## src/rtl/ball_motion.sv

```systemverilog
// Ball motion engine: serve/fly/lost life cycle, bounce-driven reflection
// and per-tick position update with playfield saturation.
module ball_motion #(
    parameter int unsigned RADIUS  = 4,
    parameter int unsigned SPEED   = 2,
    parameter int unsigned SERVE_Y = 436,
    parameter int unsigned BOTTOM  = 479,
    parameter int unsigned MAX_X   = 639
) (
    input  logic       clk,
    input  logic       rst_n,
    input  logic       tick,
    input  logic       launch,
    input  logic [9:0] paddle_x,
    input  logic       bounced,
    input  logic [1:0] direction,
    output logic [9:0] b_x,
    output logic [9:0] b_y,
    output logic [5:0] b_radius,
    output logic       moving,
    output logic       hit,
    output logic       lost
);

    localparam int unsigned XW = 10;
    localparam int unsigned AW = 11;

    localparam logic [1:0] S_HOLD = 2'd0;
    localparam logic [1:0] S_FLY  = 2'd1;
    localparam logic [1:0] S_LOST = 2'd2;

    // Pending flag bit positions follow the direction encoding
    localparam int unsigned P_UP = 0;
    localparam int unsigned P_RT = 1;
    localparam int unsigned P_DN = 2;
    localparam int unsigned P_LT = 3;

    localparam logic [AW-1:0] C_SPEED  = AW'(SPEED);
    localparam logic [AW-1:0] C_RADIUS = AW'(RADIUS);
    localparam logic [AW-1:0] C_XMAX   = AW'(MAX_X - RADIUS);
    localparam logic [AW-1:0] C_BOTTOM = AW'(BOTTOM);
    localparam logic [XW-1:0] C_X_RST  = XW'(320);
    localparam logic [XW-1:0] C_SERVE  = XW'(SERVE_Y);
    localparam logic [XW-1:0] C_BOT_XW = XW'(BOTTOM);

    logic [1:0]    r_state;
    logic [XW-1:0] r_x;
    logic [XW-1:0] r_y;
    logic          r_sx;
    logic          r_sy;
    logic [3:0]    r_pend;
    logic          r_moving;
    logic          r_hit;
    logic          r_lost;

    logic [1:0]    w_state_nx;
    logic [XW-1:0] w_x_nx;
    logic [XW-1:0] w_y_nx;
    logic          w_sx_nx;
    logic          w_sy_nx;
    logic [3:0]    w_pend_nx;
    logic          w_hit_nx;
    logic          w_lost_nx;

    logic [3:0]    w_pend_now;
    logic          w_sx_upd;
    logic          w_sy_upd;
    logic [AW-1:0] w_x_raw;
    logic [AW-1:0] w_y_raw;
    logic [XW-1:0] w_x_new;
    logic [AW-1:0] w_y_new;

    // Pending reflections including a bounce seen on this very cycle
    always_comb begin
        w_pend_now = r_pend;
        if (bounced) begin
            w_pend_now[direction] = 1'b1;
        end
    end

    // Signs after reflection: opposite flags on one axis cancel out
    always_comb begin
        w_sx_upd = r_sx;
        w_sy_upd = r_sy;
        if (w_pend_now[P_LT] && !w_pend_now[P_RT]) begin
            w_sx_upd = 1'b0;
        end else if (w_pend_now[P_RT] && !w_pend_now[P_LT]) begin
            w_sx_upd = 1'b1;
        end
        if (w_pend_now[P_UP] && !w_pend_now[P_DN]) begin
            w_sy_upd = 1'b0;
        end else if (w_pend_now[P_DN] && !w_pend_now[P_UP]) begin
            w_sy_upd = 1'b1;
        end
    end

    // 11-bit step so that a wrap below zero shows up in the top bit
    always_comb begin
        w_x_raw = w_sx_upd ? (AW'(r_x) + C_SPEED) : (AW'(r_x) - C_SPEED);
        w_y_raw = w_sy_upd ? (AW'(r_y) + C_SPEED) : (AW'(r_y) - C_SPEED);

        if ((!w_sx_upd && w_x_raw[AW-1]) || (w_x_raw < C_RADIUS)) begin
            w_x_new = XW'(C_RADIUS);
        end else if (w_x_raw > C_XMAX) begin
            w_x_new = XW'(C_XMAX);
        end else begin
            w_x_new = w_x_raw[XW-1:0];
        end

        if ((!w_sy_upd && w_y_raw[AW-1]) || (w_y_raw < C_RADIUS)) begin
            w_y_new = C_RADIUS;
        end else begin
            w_y_new = w_y_raw;
        end
    end

    // Next-state and next-output logic
    always_comb begin
        w_state_nx = r_state;
        w_x_nx     = r_x;
        w_y_nx     = r_y;
        w_sx_nx    = r_sx;
        w_sy_nx    = r_sy;
        w_pend_nx  = r_pend;
        w_hit_nx   = 1'b0;
        w_lost_nx  = 1'b0;

        case (r_state)
            S_HOLD: begin
                w_pend_nx = 4'b0;
                w_y_nx    = C_SERVE;
                if (tick) begin
                    w_x_nx = paddle_x;
                end
                if (launch) begin
                    w_state_nx = S_FLY;
                    w_sx_nx    = 1'b1;
                    w_sy_nx    = 1'b0;
                end
            end
            S_FLY: begin
                w_pend_nx = w_pend_now;
                if (tick) begin
                    w_sx_nx   = w_sx_upd;
                    w_sy_nx   = w_sy_upd;
                    w_hit_nx  = |w_pend_now;
                    w_pend_nx = 4'b0;
                    w_x_nx    = w_x_new;
                    if (w_y_new >= C_BOTTOM) begin
                        w_y_nx     = C_BOT_XW;
                        w_state_nx = S_LOST;
                        w_lost_nx  = 1'b1;
                    end else begin
                        w_y_nx = w_y_new[XW-1:0];
                    end
                end
            end
            S_LOST: begin
                w_pend_nx = 4'b0;
                if (launch) begin
                    w_state_nx = S_HOLD;
                    w_x_nx     = paddle_x;
                    w_y_nx     = C_SERVE;
                end
            end
            default: begin
                w_state_nx = S_HOLD;
                w_pend_nx  = 4'b0;
            end
        endcase
    end

    // State and output registers
    always_ff @(posedge clk or negedge rst_n) begin
        if (!rst_n) begin
            r_state  <= S_HOLD;
            r_x      <= C_X_RST;
            r_y      <= C_SERVE;
            r_sx     <= 1'b1;
            r_sy     <= 1'b0;
            r_pend   <= 4'b0;
            r_moving <= 1'b0;
            r_hit    <= 1'b0;
            r_lost   <= 1'b0;
        end else begin
            r_state  <= w_state_nx;
            r_x      <= w_x_nx;
            r_y      <= w_y_nx;
            r_sx     <= w_sx_nx;
            r_sy     <= w_sy_nx;
            r_pend   <= w_pend_nx;
            r_moving <= (w_state_nx == S_FLY);
            r_hit    <= w_hit_nx;
            r_lost   <= w_lost_nx;
        end
    end

    assign b_x      = r_x;
    assign b_y      = r_y;
    assign b_radius = 6'(RADIUS);
    assign moving   = r_moving;
    assign hit      = r_hit;
    assign lost     = r_lost;

endmodule
```

## config.mk

```make
export PLATFORM = ihp-sg13g2
export DESIGN_NAME = ball_motion
export DESIGN_NICKNAME = d
export VERILOG_FILES = /design/src/rtl/ball_motion.sv
export SDC_FILE = /design/constraint.sdc
export NUM_CORES = 1
export LEC_CHECK = 0
export BUFFER_PORTS_ARGS = -buffer_cell sg13g2_buf_2
export CORE_UTILIZATION = 45
export CTS_CLUSTER_DIAMETER = 120
export DETAILED_ROUTE_END_ITERATION = 12
export PLACE_DENSITY = 0.67
export SLEW_MARGIN = 20
export SYNTH_ARGS = -nofsm -noshare
export SYNTH_HDL_FRONTEND = slang
export SYNTH_SLANG_ARGS = --single-unit
```

## constraint.sdc

```tcl
create_clock -name clk -period 2.73 [get_ports clk]
set_input_delay 0.273 -clock clk [delete_from_list [all_inputs] [get_ports clk]]
set_output_delay 0.273 -clock clk [all_outputs]
set_load 0.005 [all_outputs]
```

; ---- Word-level counts from Yosys, hierarchy flattened
; Index checks and enable logic that the tools add are counted.
[classes]
n_addsub = 4
order_cmp = 6
eq_ne = 7
n_mux = 38
n_bitwise = 1
n_reduce_logical = 22
[ops]
columns = op, count
row1 = 10-bit 2-to-1 mux, 8
row2 = 10-bit one-hot mux with 3 select lines, 2
row3 = 11-bit 2-to-1 mux, 3
row4 = 10-bit by 2-bit adder with 11-bit output (second input constant), 2
row5 = 11-bit by 3-bit < comparator with 1-bit output (second input constant), 2
row6 = 10-bit by 2-bit subtractor with 11-bit output (second input constant), 2
row7 = 1-bit 2-to-1 mux, 14
row8 = 4-bit 2-to-1 mux, 3
row9 = 11-bit by 9-bit greater-or-equal comparator with 1-bit output (second input constant), 1
row10 = 11-bit by 10-bit > comparator with 1-bit output (second input constant), 1
row11 = 2-bit 2-to-1 mux, 4
row12 = 2-bit inequality test (second input constant), 4
row13 = 1-bit logical AND, 7
row14 = 1-bit zero test, 6
row15 = 2-bit one-hot mux with 3 select lines, 1
row16 = 3-bit AND reduction, 2
row17 = 2-bit by 1-bit equality test with 1-bit output (second input constant), 2
row18 = 4-bit OR, 1
row19 = 1-bit one-hot mux with 2 select lines, 2
row20 = 4-bit AND reduction, 1
row21 = 4-bit OR reduction, 1
row22 = 2-bit by 3-bit < comparator with 1-bit output (second input constant), 1
row23 = 3-bit nonzero test, 1
row24 = 1-bit demux with 2-bit select, 1
row25 = 5 further kinds, 6
[totals]
reg_bits = 31
out_inout_bits = 29
word_cells = 87

; ---- Logic depth before layout (Yosys ltp)
; Gate-level depths: netlist of run 1.
[depth]
word_depth = 19
mapped_depth = 10
ltp_nobuf = 8

; ---- Worst setup path before layout of run 1
; OpenSTA, ideal clock, no wires.
[synth_path]
path_type = input -> register
start = input direction[0]
end = register r_x[8], in the netlist b_x[8]
setup_time_ns = 0.125
t_arrival_ns = 1.415
required_ns = 2.605
setup_slack_ns = 1.190
stages = 9
path_buffers = 1
cell_sequence = a21oi_2 -> o21ai_1 -> buf_8 -> a21oi_2 -> o21ai_1 -> a22oi_1 -> a221oi_1 -> and4_1 -> nor3_1
[synth_between]
elab_chain_cells = 16
[synth_lines]
columns = element, line
row1 = "start, declared", 16  ; input logic [1:0] direction,
row2 = 2-bit by 3-bit < comparator with 1-bit output (not written as such) or 2-bit by 1-bit greater-or-equal comparator with 1-bit output (tied branches), 77  ; w_pend_now[direction] = 1'b1;
row3 = 1-bit logical AND (not written as such), 77
row4 = 1-bit 2-to-1 mux (not written as such), 77
row5 = 1-bit demux with 2-bit select *, 77
row6 = 4-bit OR (no source line) *, --
row7 = 4-bit 2-to-1 mux *, 76  ; if (bounced) begin
row8 = 1-bit zero test, 87  ; end else if (w_pend_now[P_RT] && !w_pend_now[P_LT]) begin
row9 = 1-bit logical AND, 87
row10 = 1-bit 2-to-1 mux, 87
row11 = 1-bit 2-to-1 mux *, 85  ; if (w_pend_now[P_LT] && !w_pend_now[P_RT]) begin
row12 = 11-bit 2-to-1 mux or 1-bit zero test (tied branches), "99, 102"
row13 = "11-bit by 10-bit > comparator with 1-bit output, or another cell as far along", 104  ; end else if (w_x_raw > C_XMAX) begin
row14 = 10-bit 2-to-1 mux or 1-bit logical OR (tied branches), "104, 102"
row15 = 10-bit 2-to-1 mux *, 102  ; if ((!w_sx_upd && w_x_raw[AW-1]) || (w_x_raw < C_RADIUS)) begin
row16 = 10-bit 2-to-1 mux *, 143  ; if (tick) begin
row17 = 10-bit one-hot mux with 3 select lines *, 128  ; case (r_state)
row18 = "end signal, assigned", 187  ; r_x <= w_x_nx;
row19 = "end, declared", 47  ; logic [XW-1:0] r_x;
; Mark *: on every way between the ends. The rest lies on a longest branch, timed or not. The select of a mux whose other input is x is not followed.
; A chain may end at the register's enable or synchronous reset.

; ---- Worst setup path after layout of run 1
[layout_path]
start = register r_sx
end = register r_x[0], in the netlist b_x[0]
[layout_between]
elab_chain_cells = 8
[layout_lines]
columns = element, line
row1 = "start, declared", 49  ; logic r_sx;
row2 = "start signal, assigned", 189  ; r_sx <= w_sx_nx;
row3 = 1-bit 2-to-1 mux *, 87
row4 = 1-bit 2-to-1 mux *, 85
row5 = 11-bit 2-to-1 mux or 1-bit zero test (tied branches), "99, 102"
row6 = "11-bit by 10-bit > comparator with 1-bit output, or another cell as far along", 104
row7 = 10-bit 2-to-1 mux or 1-bit logical OR (tied branches), "104, 102"
row8 = 10-bit 2-to-1 mux *, 102
row9 = 10-bit 2-to-1 mux *, 143
row10 = 10-bit one-hot mux with 3 select lines *, 128
; Marked as above.

==> results of run 1 <==
## registers in the layout, summed over array words and instances, names as in the netlist
signal,cells
hit,1
b_x,10
r_sy,1
r_sx,1
lost,1
r_pend,4
r_state,2
b_y,9
## cell usage in the layout (no fill, tap or decap), types with 2 or more instances in the layout
cell      netlist  routed
nor2b_1         7       7
tielo           1       6
and3_1          6       6
mux2_1          5       5
a22oi_1        15      15
nor4_1          8       8
nand2b_1       15      15
nor4_2          3       3
o21ai_1        31      31
or3_1           2       2
buf_1          15      19
nor2_1         27      27
nand3_1        12      12
nand3b_1        5       5
nor2b_2         2       2
buf_2           4      38
and2_1          9       9
and4_1          2       2
or4_1           3       3
or2_1           7       7
inv_1          23      26
a221oi_1        9       9
a21oi_2         2       2
nor3_1         15      15
buf_4           0       9
nand2_1        20      20
a21oi_1        27      27
a21o_1         13      13
dfrbpq_1       29      29
## logic make-up after synthesis
| kind of cell | synth area share (%) |
|---|---|
| muxes | 2.150 |
| AOI/OAI and AO/OA | 24.02 |
| DFF | 33.67 |
| buffers and inverters | 6.966 |
| xor gates and xnor gates | 0.6880 |
| other | 0.3440 |
| and+or+nand+nor | 32.16 |
## metrics by stage
step	worst slack [ns]	util, %	hold WS, ns	cell area (um^2)
finish	0.8262	51.74	0.2289	4717
global placement	0.7807	50.13	0.2919	4570
global route	0.6766	51.74	0.2085	4717
CTS	0.8617	51.74	0.2215	4717
detailed placement	0.7168	50.13	0.3006	4570
floorplan	1.190	-	0.2917	4257
## cell usage after synthesis (all sizes together)
| library cell | count |
|---|---|
| a21oi | 29 |
| nand3b | 5 |
| xnor2 | 1 |
| nor2 | 27 |
| nand2 | 20 |
| a221oi | 9 |
| buf | 20 |
| xor2 | 1 |
| or4 | 3 |
| tielo | 1 |
| tiehi | 1 |
| and2 | 9 |
| nor3 | 15 |
| and3 | 6 |
| and4 | 2 |
| a21o | 13 |
| nand2b | 15 |
| a22oi | 15 |
| inv | 23 |
| nand4 | 1 |
| mux2 | 5 |
| dfrbpq | 29 |
| o21ai | 31 |
| nor2b | 9 |
| nand3 | 12 |
| or3 | 2 |
| nor4 | 11 |
| or2 | 7 |
## per-layer routing
layer   wire length (um)  vias to the layer above  global-route usage [%]  share of wire, %
Metal1                 -                     1265                       -                 -
Metal2              4726                     1163                   18.87                50
Metal3              4508                       50                   12.70                48
Metal4               252                        0                       0               2.7
Metal5                 0                        -                       0                 0
## final cells by class
class,instances,area share (%)
multi-input combinational,248,52.81
sequential,29,30.12
timing repair buffer,57,10.23
clock buffer,9,2.769
inverter,23,2.654
tie,7,1.077
clock inverter,3,0.3462
## power groups by stage
stage	sequential [mW]	combinational, mW	clock (mW)
after floorplan	0.829	0.680	0
after global placement	0.857	0.910	0
after detailed placement	0.861	0.922	0
after CTS	0.855	0.929	0.244
after global routing	0.870	1.04	0.263
final	0.854	0.939	0.237
## worst max-delay path by stage
stage | endpoint | slack, ns
5_1_grt | b_x[0] | 0.68
3_5_place_dp | b_x[0] | 0.72
4_1_cts | b_x[0] | 0.86
6_report | b_x[0] | 0.83
2_1_floorplan | b_x[8] | 1.19
3_3_place_gp | b_x[8] | 0.78
==> metrics.json, run 1 <==
{
  "initial_standard_cell_utilization_of_the_core": {"value": 46.29, "unit": "%"},
  "syn-instance-count": {"value": 322},
  "cts_buffer_depth": {"value": 2},
  "setup.worst_path.end_class": {"value": "register"},
  "fp.dieW": {"value": 131.8, "unit": "um"},
  "run_status": {"value": "finished clean"},
  "nets": {"value": 392},
  "fillers": {"value": 566},
  "grt_setup_unrepaired": {"value": "no"},
  "drt-initial-drc-count": {"value": 167},
  "p_leak": {"value": 288.9, "unit": "nW"},
  "final.period_utilization": {"value": 69.73, "unit": "%"},
  "grt-ovfl-total": {"value": 0},
  "taps": {"value": 0},
  "timing.critical_path.depth": {"value": 9},
  "crit_path_max_incr_delay": {"value": 0.24, "unit": "ns"},
  "remaining_drc_errors": {"value": 0},
  "totalNegativeSetupSlack": {"value": 0, "unit": "ns"},
  "coreArea": {"value": 9117, "unit": "um^2"},
  "clock_tree.htree_level_count": {"value": 3},
  "cts.repair_timing.setup_buffer_count": {"value": 0},
  "area_of_the_multi_input_gates": {"value": 2491, "unit": "um^2"},
  "routedWlPerCell": {"value": 25.23, "unit": "um"},
  "timing.final.hold_violations": {"value": 0},
  "final_max_slew_viol_count": {"value": 0},
  "place_inst": {"value": 364},
  "grt_util_all_layers": {"value": 7.709, "unit": "%"},
  "grt_max_degree": {"value": 9},
  "synthTopCellsByArea": {"value": "dfrbpq_1, o21ai_1, a21oi_1, nor2_1, a21o_1"},
  "final_period_minus_worst_setup_slack": {"value": 1.904, "unit": "ns"},
  "p_clk_share": {"value": 11.7, "unit": "%"},
  "ys_seq_area_share": {"value": 33.67, "unit": "%"},
  "synth_area_leader_cell": {"value": "dfrbpq_1"},
  "synth_cell_type_count": {"value": 33},
  "vias_per_cell": {"value": 6.590},
  "numCtsBuffers": {"value": 9},
  "final.setup_skew": {"value": 0.008447, "unit": "ns"},
  "ff2ff_path_depth": {"value": 9},
  "report.final.setup_viol": {"value": 0},
  "crit_path_start_kind": {"value": "register"},
  "power_frac_seq": {"value": 42.1, "unit": "%"},
  "holdBufCountCts": {"value": 0},
  "critical_path_class": {"value": "reg2reg"},
  "antenna_cells_inserted": {"value": 0},
  "clk-insertion-delay-late": {"value": 0.23, "unit": "ns"},
  "clk_transition_reported_paths": {"value": 0.04, "unit": "ns"},
  "switching_share": {"value": 37.04, "unit": "%"},
  "power.combinational.fraction": {"value": 46.2, "unit": "%"},
  "global_route_wire_length_before_repair": {"value": 15380, "unit": "um"},
  "maxClockFrequency": {"value": 0.5253, "unit": "GHz"},
  "gp_routability_congestion": {"value": 0.4833},
  "regToRegSetupSlack": {"value": 0.83, "unit": "ns"},
  "r2r_end": {"value": "b_x[0]"},
  "drt_first_pass_iters": {"value": 4},
  "p_per_area": {"value": 430.3, "unit": "nW/um^2"},
  "pins_over_their_fanout_limit": {"value": 0},
  "timing.critical_path.fanout_max": {"value": 7},
  "hpwl": {"value": 7445, "unit": "um"},
  "vdd_drop_max": {"value": 0.003090, "unit": "V"},
  "maxSlewHeadroom": {"value": 84.91, "unit": "%"},
  "route.antenna.remaining_nets": {"value": 0},
  "worst_r2r_startpoint": {"value": "r_sx"},
  "synth_seq_cells": {"value": 29},
  "hold_class": {"value": "in2async"},
  "pin_count": {"value": 46},
  "layoutNonFillerInstCount": {"value": 376},
  "internal-power": {"value": 1.278, "unit": "mW"},
  "cp.arrival": {"value": 1.98, "unit": "ns"},
  "post_cts_resized": {"value": 0},
  "worst_path_bufs_invs": {"value": 1},
  "timing.critical_path.max_delay_family": {"value": "compound AO/OA/AOI/OAI gates"},
  "synth_top_area_share": {"value": 33.67, "unit": "%"},
  "chipHeight": {"value": 131.8, "unit": "um"},
  "rows": {"value": 25},
  "dr_total_vias": {"value": 2478},
  "areaGrowthSynthToFinish": {"value": 11.78, "unit": "%"},
  "critPathSlowestCell": {"value": "a22oi_1"},
  "p_switching": {"value": 751.9, "unit": "uW"},
  "detail_route.wirelength": {"value": 9487, "unit": "um"},
  "synth_area_per_cell": {"value": 13.11, "unit": "um^2"},
  "grt_antenna_before_repair": {"value": 0},
  "clkSinkCount": {"value": 29},
  "ys_warn_count": {"value": 1},
  "crit_path_cell_trace": {"value": "nand2b_1, a22oi_1, buf_1, a21o_1, nor2_1, nor4_2, a221oi_1, a21o_1, a221oi_1"},
  "cp.required": {"value": 2.81, "unit": "ns"},
  "ff_latch_area": {"value": 1421, "unit": "um^2"},
  "layout-drive-gt1-share": {"value": 14.36, "unit": "%"},
  "grt_pass1_vias": {"value": 2546},
  "port_buffers": {"value": 38},
  "clock_tree_from_tritoncts": {"value": "done"},
  "cp-startpoint": {"value": "r_sx"},
  "report.power.total": {"value": 2.030, "unit": "mW"},
  "clk_root_buffer_cell": {"value": "buf_4"},
  "max-cap-violations": {"value": 0},
  "fp.dieArea": {"value": 17380, "unit": "um^2"},
  "synth.cell_area": {"value": 4220, "unit": "um^2"},
  "worstMarginPinSlew": {"value": 0.3783, "unit": "ns"}
}
No activity file was read; power rests on OpenSTA's default activity.
==> inputs of run 2 (changes only) <==
==> constraint.sdc (replaced) <==
create_clock -name clk -period 1.8 [get_ports clk]
set_input_delay 0.18 -clock clk [delete_from_list [all_inputs] [get_ports clk]]
set_output_delay 0.18 -clock clk [all_outputs]
set_load 0.005 [all_outputs]
==> metrics.json, run 2 (synthesized netlist as in run 1, its figures left out) <==
{
  "run_status": {"value": "finished clean"},
  "drt-initial-drc-count": {"value": 184},
  "chipHeight": {"value": 131.8, "unit": "um"},
  "hpwl": {"value": 7406, "unit": "um"},
  "cts_buffer_depth": {"value": 2},
  "final.setup_skew": {"value": 0.007850, "unit": "ns"},
  "fp.dieW": {"value": 131.8, "unit": "um"},
  "report.power.total": {"value": 3.119, "unit": "mW"},
  "clock_tree.htree_level_count": {"value": 3},
  "port_buffers": {"value": 38},
  "numCtsBuffers": {"value": 9},
  "grt_util_all_layers": {"value": 7.709, "unit": "%"},
  "dr_total_vias": {"value": 2549},
  "setup.worst_path.end_class": {"value": "register"},
  "grt_max_degree": {"value": 9},
  "clk-insertion-delay-late": {"value": 0.23, "unit": "ns"},
  "clk_transition_reported_paths": {"value": 0.04, "unit": "ns"},
  "maxSlewHeadroom": {"value": 87.77, "unit": "%"},
  "cp.required": {"value": 1.88, "unit": "ns"},
  "vdd_drop_max": {"value": 0.004080, "unit": "V"},
  "mostFrequentLayoutCells": {"value": "buf_2, buf_1, o21ai_1"},
  "largest_register_ff_count": {"value": 10},
  "crit_top_cell": {"value": "o21ai_1"},
  "rows": {"value": 25},
  "final_period_minus_worst_setup_slack": {"value": 1.667, "unit": "ns"},
  "detail_route.wirelength": {"value": 9525, "unit": "um"},
  "taps": {"value": 0},
  "coreArea": {"value": 9117, "unit": "um^2"},
  "ff2ff_path_depth": {"value": 9},
  "grt_antenna_before_repair": {"value": 0},
  "crit_path_start_kind": {"value": "register"},
  "areaGrowthSynthToFinish": {"value": 14.88, "unit": "%"},
  "routedWlPerCell": {"value": 24.30, "unit": "um"},
  "clkSinkCount": {"value": 29},
  "remaining_drc_errors": {"value": 0},
  "antenna_cells_inserted": {"value": 0},
  "pin_count": {"value": 46},
  "vias_per_cell": {"value": 6.503},
  "global_route_wire_length_before_repair": {"value": 15270, "unit": "um"},
  "clock_tree_from_tritoncts": {"value": "done"},
  "maxClockFrequency": {"value": 0.5999, "unit": "GHz"},
  "p_per_area": {"value": 643.4, "unit": "nW/um^2"},
  "layout-drive-gt1-share": {"value": 14.54, "unit": "%"},
  "worstMarginPinSlew": {"value": 0.3066, "unit": "ns"},
  "gp_routability_congestion": {"value": 0.4830},
  "final.period_utilization": {"value": 92.60, "unit": "%"},
  "final_common_cell": {"value": "buf_2"},
  "fp.dieArea": {"value": 17380, "unit": "um^2"},
  "report.final.setup_viol": {"value": 0},
  "critical_path_class": {"value": "reg2reg"},
  "holdBufCountCts": {"value": 0},
  "nets": {"value": 408},
  "worst_r2r_startpoint": {"value": "r_pend[0]"},
  "grt-ovfl-total": {"value": 0},
  "p_leak": {"value": 284.5, "unit": "nW"},
  "r2r_end": {"value": "b_y[8]"},
  "max-cap-violations": {"value": 0},
  "crit_path_max_incr_delay": {"value": 0.28, "unit": "ns"},
  "cp.arrival": {"value": 1.75, "unit": "ns"},
  "regToRegSetupSlack": {"value": 0.13, "unit": "ns"},
  "critPathSlowestCell": {"value": "nor4_2"},
  "pins_over_their_fanout_limit": {"value": 0},
  "totalNegativeSetupSlack": {"value": 0, "unit": "ns"},
  "timing.critical_path.max_delay_family": {"value": "simple AND/OR/NAND/NOR gates"},
  "grt_pass1_vias": {"value": 2545},
  "timing.final.hold_violations": {"value": 0},
  "worst_path_bufs_invs": {"value": 1},
  "clk_root_buffer_cell": {"value": "buf_4"},
  "route.antenna.remaining_nets": {"value": 0},
  "timing.critical_path.fanout_max": {"value": 6},
  "drt_first_pass_iters": {"value": 4},
  "initial_standard_cell_utilization_of_the_core": {"value": 46.29, "unit": "%"},
  "crit_path_cell_trace": {"value": "nor2b_2, nor4_1, nor4_2, a22oi_1, mux2_1, o21ai_1, buf_1, o21ai_1, a221oi_1"},
  "hold_class": {"value": "in2async"},
  "final_max_slew_viol_count": {"value": 0}
}
## run 2: cell types whose count changed in the layout (fill, tap and decap cells not counted)
cell / change
nor4_1: -1
buf_1: +14
buf_2: +2
nor4_2: +1
## run 2: where the power goes
part           switching [mW]  total (mW)  internal, mW
registers               0.141        1.29          1.15
logic                   0.831        1.47         0.639
clock network           0.170       0.358         0.188
total                    1.14        3.12          1.98
## run 2: worst max-delay path by stage
| stage | from | endpoint | cells after the start |
|---|---|---|---|
| floorplan | b_x[3] | b_x[8] | 10 |
| global placement | direction[0] | b_x[8] | 10 |
| detailed placement | direction[0] | b_x[8] | 10 |
| CTS | r_sx | b_x[8] | 9 |
| global route | r_pend[0] | b_y[8] | 9 |
| finish | r_pend[0] | b_y[8] | 9 |
## run 2: cell type report
class | count | area, um^2
fill | 544 | 4269
multi-input combinational | 248 | 2502
sequential | 29 | 1421
timing repair buffer | 73 | 602.4
clock buffer | 9 | 130.6
inverter | 23 | 125.2
tie | 7 | 50.80
clock inverter | 3 | 16.33
## run 2: stage by stage
stage	instances	hold slack [ns]	utilization (%)	setup slack [ns]	instance area [um^2]
floorplan	327	0.2770	-	0.3437	4257
finish	392	0.1565	53.17	0.1332	4848
CTS	388	0.1445	52.70	0.04205	4805
detailed placement	376	0.3058	51.08	-0.04173	4658
global route	392	0.1405	53.17	-0.01514	4848
global placement	376	0.3084	51.08	-0.005812	4658
## run 2: timing repair
item | in CTS | in global routing
gates resized for setup | 0 | 1
setup buffers | 0 | 4
setup endpoints to repair | 0 | 10
## run 2: routing by layer
layer,global-route usage [%],wire (um),up-vias,part of all wire [%]
Metal5,0,0,-,0
Metal3,12.89,4605,84,48
Metal1,-,-,1300,-
Metal4,0.2169,466,0,4.9
Metal2,18.41,4453,1165,47
## run 2: worst register-to-register path, delay by kind of cell, from the launching register on
family / cells / stage delay [ns]
buffers and inverters: 1 / 0.15
multiplexers: 1 / 0.16
AO/OA/AOI/OAI: 4 / 0.44
flip-flops: 1 / 0.23
AND/OR/NAND/NOR: 3 / 0.54
==> inputs of run 3 (changes only) <==
==> constraint.sdc (replaced) <==
create_clock -name clk -period 1.65 [get_ports clk]
set_input_delay 0.165 -clock clk [delete_from_list [all_inputs] [get_ports clk]]
set_output_delay 0.165 -clock clk [all_outputs]
set_load 0.005 [all_outputs]
==> metrics.json, run 3 (synthesized netlist as in run 1, its figures left out) <==
{
  "fp.dieArea": {"value": 17380, "unit": "um^2"},
  "critPathSlowestCell": {"value": "dfrbpq_2"},
  "cp.arrival": {"value": 1.67, "unit": "ns"},
  "holdBufCountCts": {"value": 0},
  "crit_path_max_incr_delay": {"value": 0.20, "unit": "ns"},
  "crit_path_cell_trace": {"value": "a21oi_2, o21ai_1, buf_2, and3_2, o21ai_1, a22oi_1, buf_1, a21o_1, nand3b_1, nand3_1"},
  "vdd_drop_max": {"value": 0.006564, "unit": "V"},
  "p_leak": {"value": 273.3, "unit": "nW"},
  "global_route_wire_length_before_repair": {"value": 15240, "unit": "um"},
  "pin_count": {"value": 46},
  "final_period_minus_worst_setup_slack": {"value": 1.575, "unit": "ns"},
  "report.power.total": {"value": 3.545, "unit": "mW"},
  "power_frac_seq": {"value": 39.5, "unit": "%"},
  "drt_first_pass_iters": {"value": 4},
  "taps": {"value": 0},
  "vias_per_cell": {"value": 6.346},
  "clock_tree.htree_level_count": {"value": 3},
  "worst_path_bufs_invs": {"value": 2},
  "cts_buffer_depth": {"value": 2},
  "detail_route.wirelength": {"value": 9685, "unit": "um"},
  "cp.required": {"value": 1.75, "unit": "ns"},
  "clk_root_buffer_cell": {"value": "buf_4"},
  "critical_path_class": {"value": "reg2reg"},
  "crit_path_start_kind": {"value": "register"},
  "layout-drive-gt1-share": {"value": 17.68, "unit": "%"},
  "switching_share": {"value": 36.62, "unit": "%"},
  "routedWlPerCell": {"value": 23.45, "unit": "um"},
  "max-cap-violations": {"value": 0},
  "dr_total_vias": {"value": 2621},
  "initial_standard_cell_utilization_of_the_core": {"value": 46.29, "unit": "%"},
  "worst_hold_slack": {"value": 0.1465, "unit": "ns"},
  "maxClockFrequency": {"value": 0.6349, "unit": "GHz"},
  "power.combinational.fraction": {"value": 49.5, "unit": "%"},
  "antenna_cells_inserted": {"value": 0},
  "final.period_utilization": {"value": 95.46, "unit": "%"},
  "place_area": {"value": 4777, "unit": "um^2"},
  "crit_top_cell": {"value": "o21ai_1"},
  "internal-power": {"value": 2.247, "unit": "mW"},
  "gp_routability_congestion": {"value": 0.4879},
  "route.antenna.remaining_nets": {"value": 0},
  "clk_transition_reported_paths": {"value": 0.04, "unit": "ns"},
  "numCtsBuffers": {"value": 9},
  "worstMarginPinSlew": {"value": 0.2496, "unit": "ns"},
  "p_clk_share": {"value": 11.0, "unit": "%"},
  "run_status": {"value": "finished clean"},
  "timing.critical_path.fanout_max": {"value": 4},
  "p_switching": {"value": 1.298, "unit": "mW"},
  "fp.dieW": {"value": 131.8, "unit": "um"},
  "grt_antenna_before_repair": {"value": 0},
  "port_buffers": {"value": 38},
  "nets": {"value": 429},
  "hpwl": {"value": 7520, "unit": "um"},
  "report.final.setup_viol": {"value": 0},
  "final_max_slew_viol_count": {"value": 0},
  "hold_class": {"value": "in2reg"},
  "finalCoreUtilization": {"value": 55.72, "unit": "%"},
  "pins_over_their_fanout_limit": {"value": 0},
  "drt-initial-drc-count": {"value": 169},
  "chipHeight": {"value": 131.8, "unit": "um"},
  "clk-insertion-delay-late": {"value": 0.22, "unit": "ns"},
  "areaGrowthSynthToFinish": {"value": 20.38, "unit": "%"},
  "grt_util_all_layers": {"value": 7.668, "unit": "%"},
  "timing.critical_path.max_delay_family": {"value": "compound AO/OA/AOI/OAI gates"},
  "grt-ovfl-total": {"value": 0},
  "clock_tree_from_tritoncts": {"value": "done"},
  "setup_slack": {"value": 0.07494, "unit": "ns"},
  "mostFrequentLayoutCells": {"value": "buf_1, buf_2, o21ai_1"},
  "clkSinkCount": {"value": 29},
  "maxSlewHeadroom": {"value": 90.05, "unit": "%"},
  "final_common_cell": {"value": "buf_1"},
  "p_per_area": {"value": 697.7, "unit": "nW/um^2"},
  "grt_max_degree": {"value": 9},
  "timing.final.hold_violations": {"value": 0},
  "final_area": {"value": 5080, "unit": "um^2"},
  "place_ws": {"value": -0.04661, "unit": "ns"},
  "largest_register_ff_count": {"value": 10},
  "final.setup_skew": {"value": 0.006789, "unit": "ns"},
  "grt_pass1_vias": {"value": 2571},
  "remaining_drc_errors": {"value": 0},
  "rows": {"value": 25},
  "coreArea": {"value": 9117, "unit": "um^2"},
  "setup.worst_path.end_class": {"value": "register"},
  "regToRegSetupSlack": {"value": 0.07, "unit": "ns"}
}
run 3: power by group through the flow:
stage | Clock, mW | Combinational, mW | Sequential (mW)
after floorplan | 0 | 1.13 | 1.37
after global placement | 0 | 1.60 | 1.40
after detailed placement | 0 | 1.61 | 1.41
after CTS | 0.397 | 1.64 | 1.39
after global routing | 0.431 | 1.94 | 1.42
final | 0.390 | 1.75 | 1.40
run 3: through the flow:
stage	TNS, ns	instances
finish	0	413
global placement	-0.0007168	390
global route	-0.1487	413
CTS	0	403
floorplan	0	327
detailed placement	-0.1198	390
run 3: repair_timing:
item | in CTS | in global routing
endpoints found under the setup margin | 3 | 19
setup buffers | 1 | 10
gates resized for setup | 0 | 16
pin swaps | 1 | 11
run 3: final cells by class:
cell class              instances  area [um^2]
fillers                       542         4037
multi-input cells             248         2538
flip-flops and latches         29         1424
repair buffers                 94        794.7
clock buffers                   9        130.6
inverters                      23        125.2
tie cells                       7        50.80
clock inverters                 3        16.33
run 3: path summary, 6_finish.rpt:
path                            depth (start not counted)  endpoint         from
worst max-delay path                                   10    b_x[5]    r_pend[1]
worst min-delay path                                    4    b_x[8]  paddle_x[8]
worst max register to register                         10    b_x[5]    r_pend[1]
worst min register to register                          2    b_y[0]       b_y[0]
max in group asynchronous                               2    b_x[3]        rst_n
min in group asynchronous                               1    b_x[7]        rst_n
run 3: worst reg2reg max path, stage by stage (launching register included):
cell and delay [ns]:
dfrbpq_2 0.20, a21oi_2 0.04, o21ai_1 0.15, buf_2 0.14, and3_2 0.18, o21ai_1 0.12
a22oi_1 0.14, buf_1 0.13, a21o_1 0.13, nand3b_1 0.15, nand3_1 0.07
run 3: routing by layer:
layer / share of wire, % / global-route usage (%) / wire [um] / vias up
Metal1: - / - / - / 1340
Metal2: 48 / 18.81 / 4691 / 1205
Metal3: 47 / 12.60 / 4553 / 74
Metal4: 4.5 / 0 / 437 / 2
Metal5: 0.031 / 0 / 3 / -
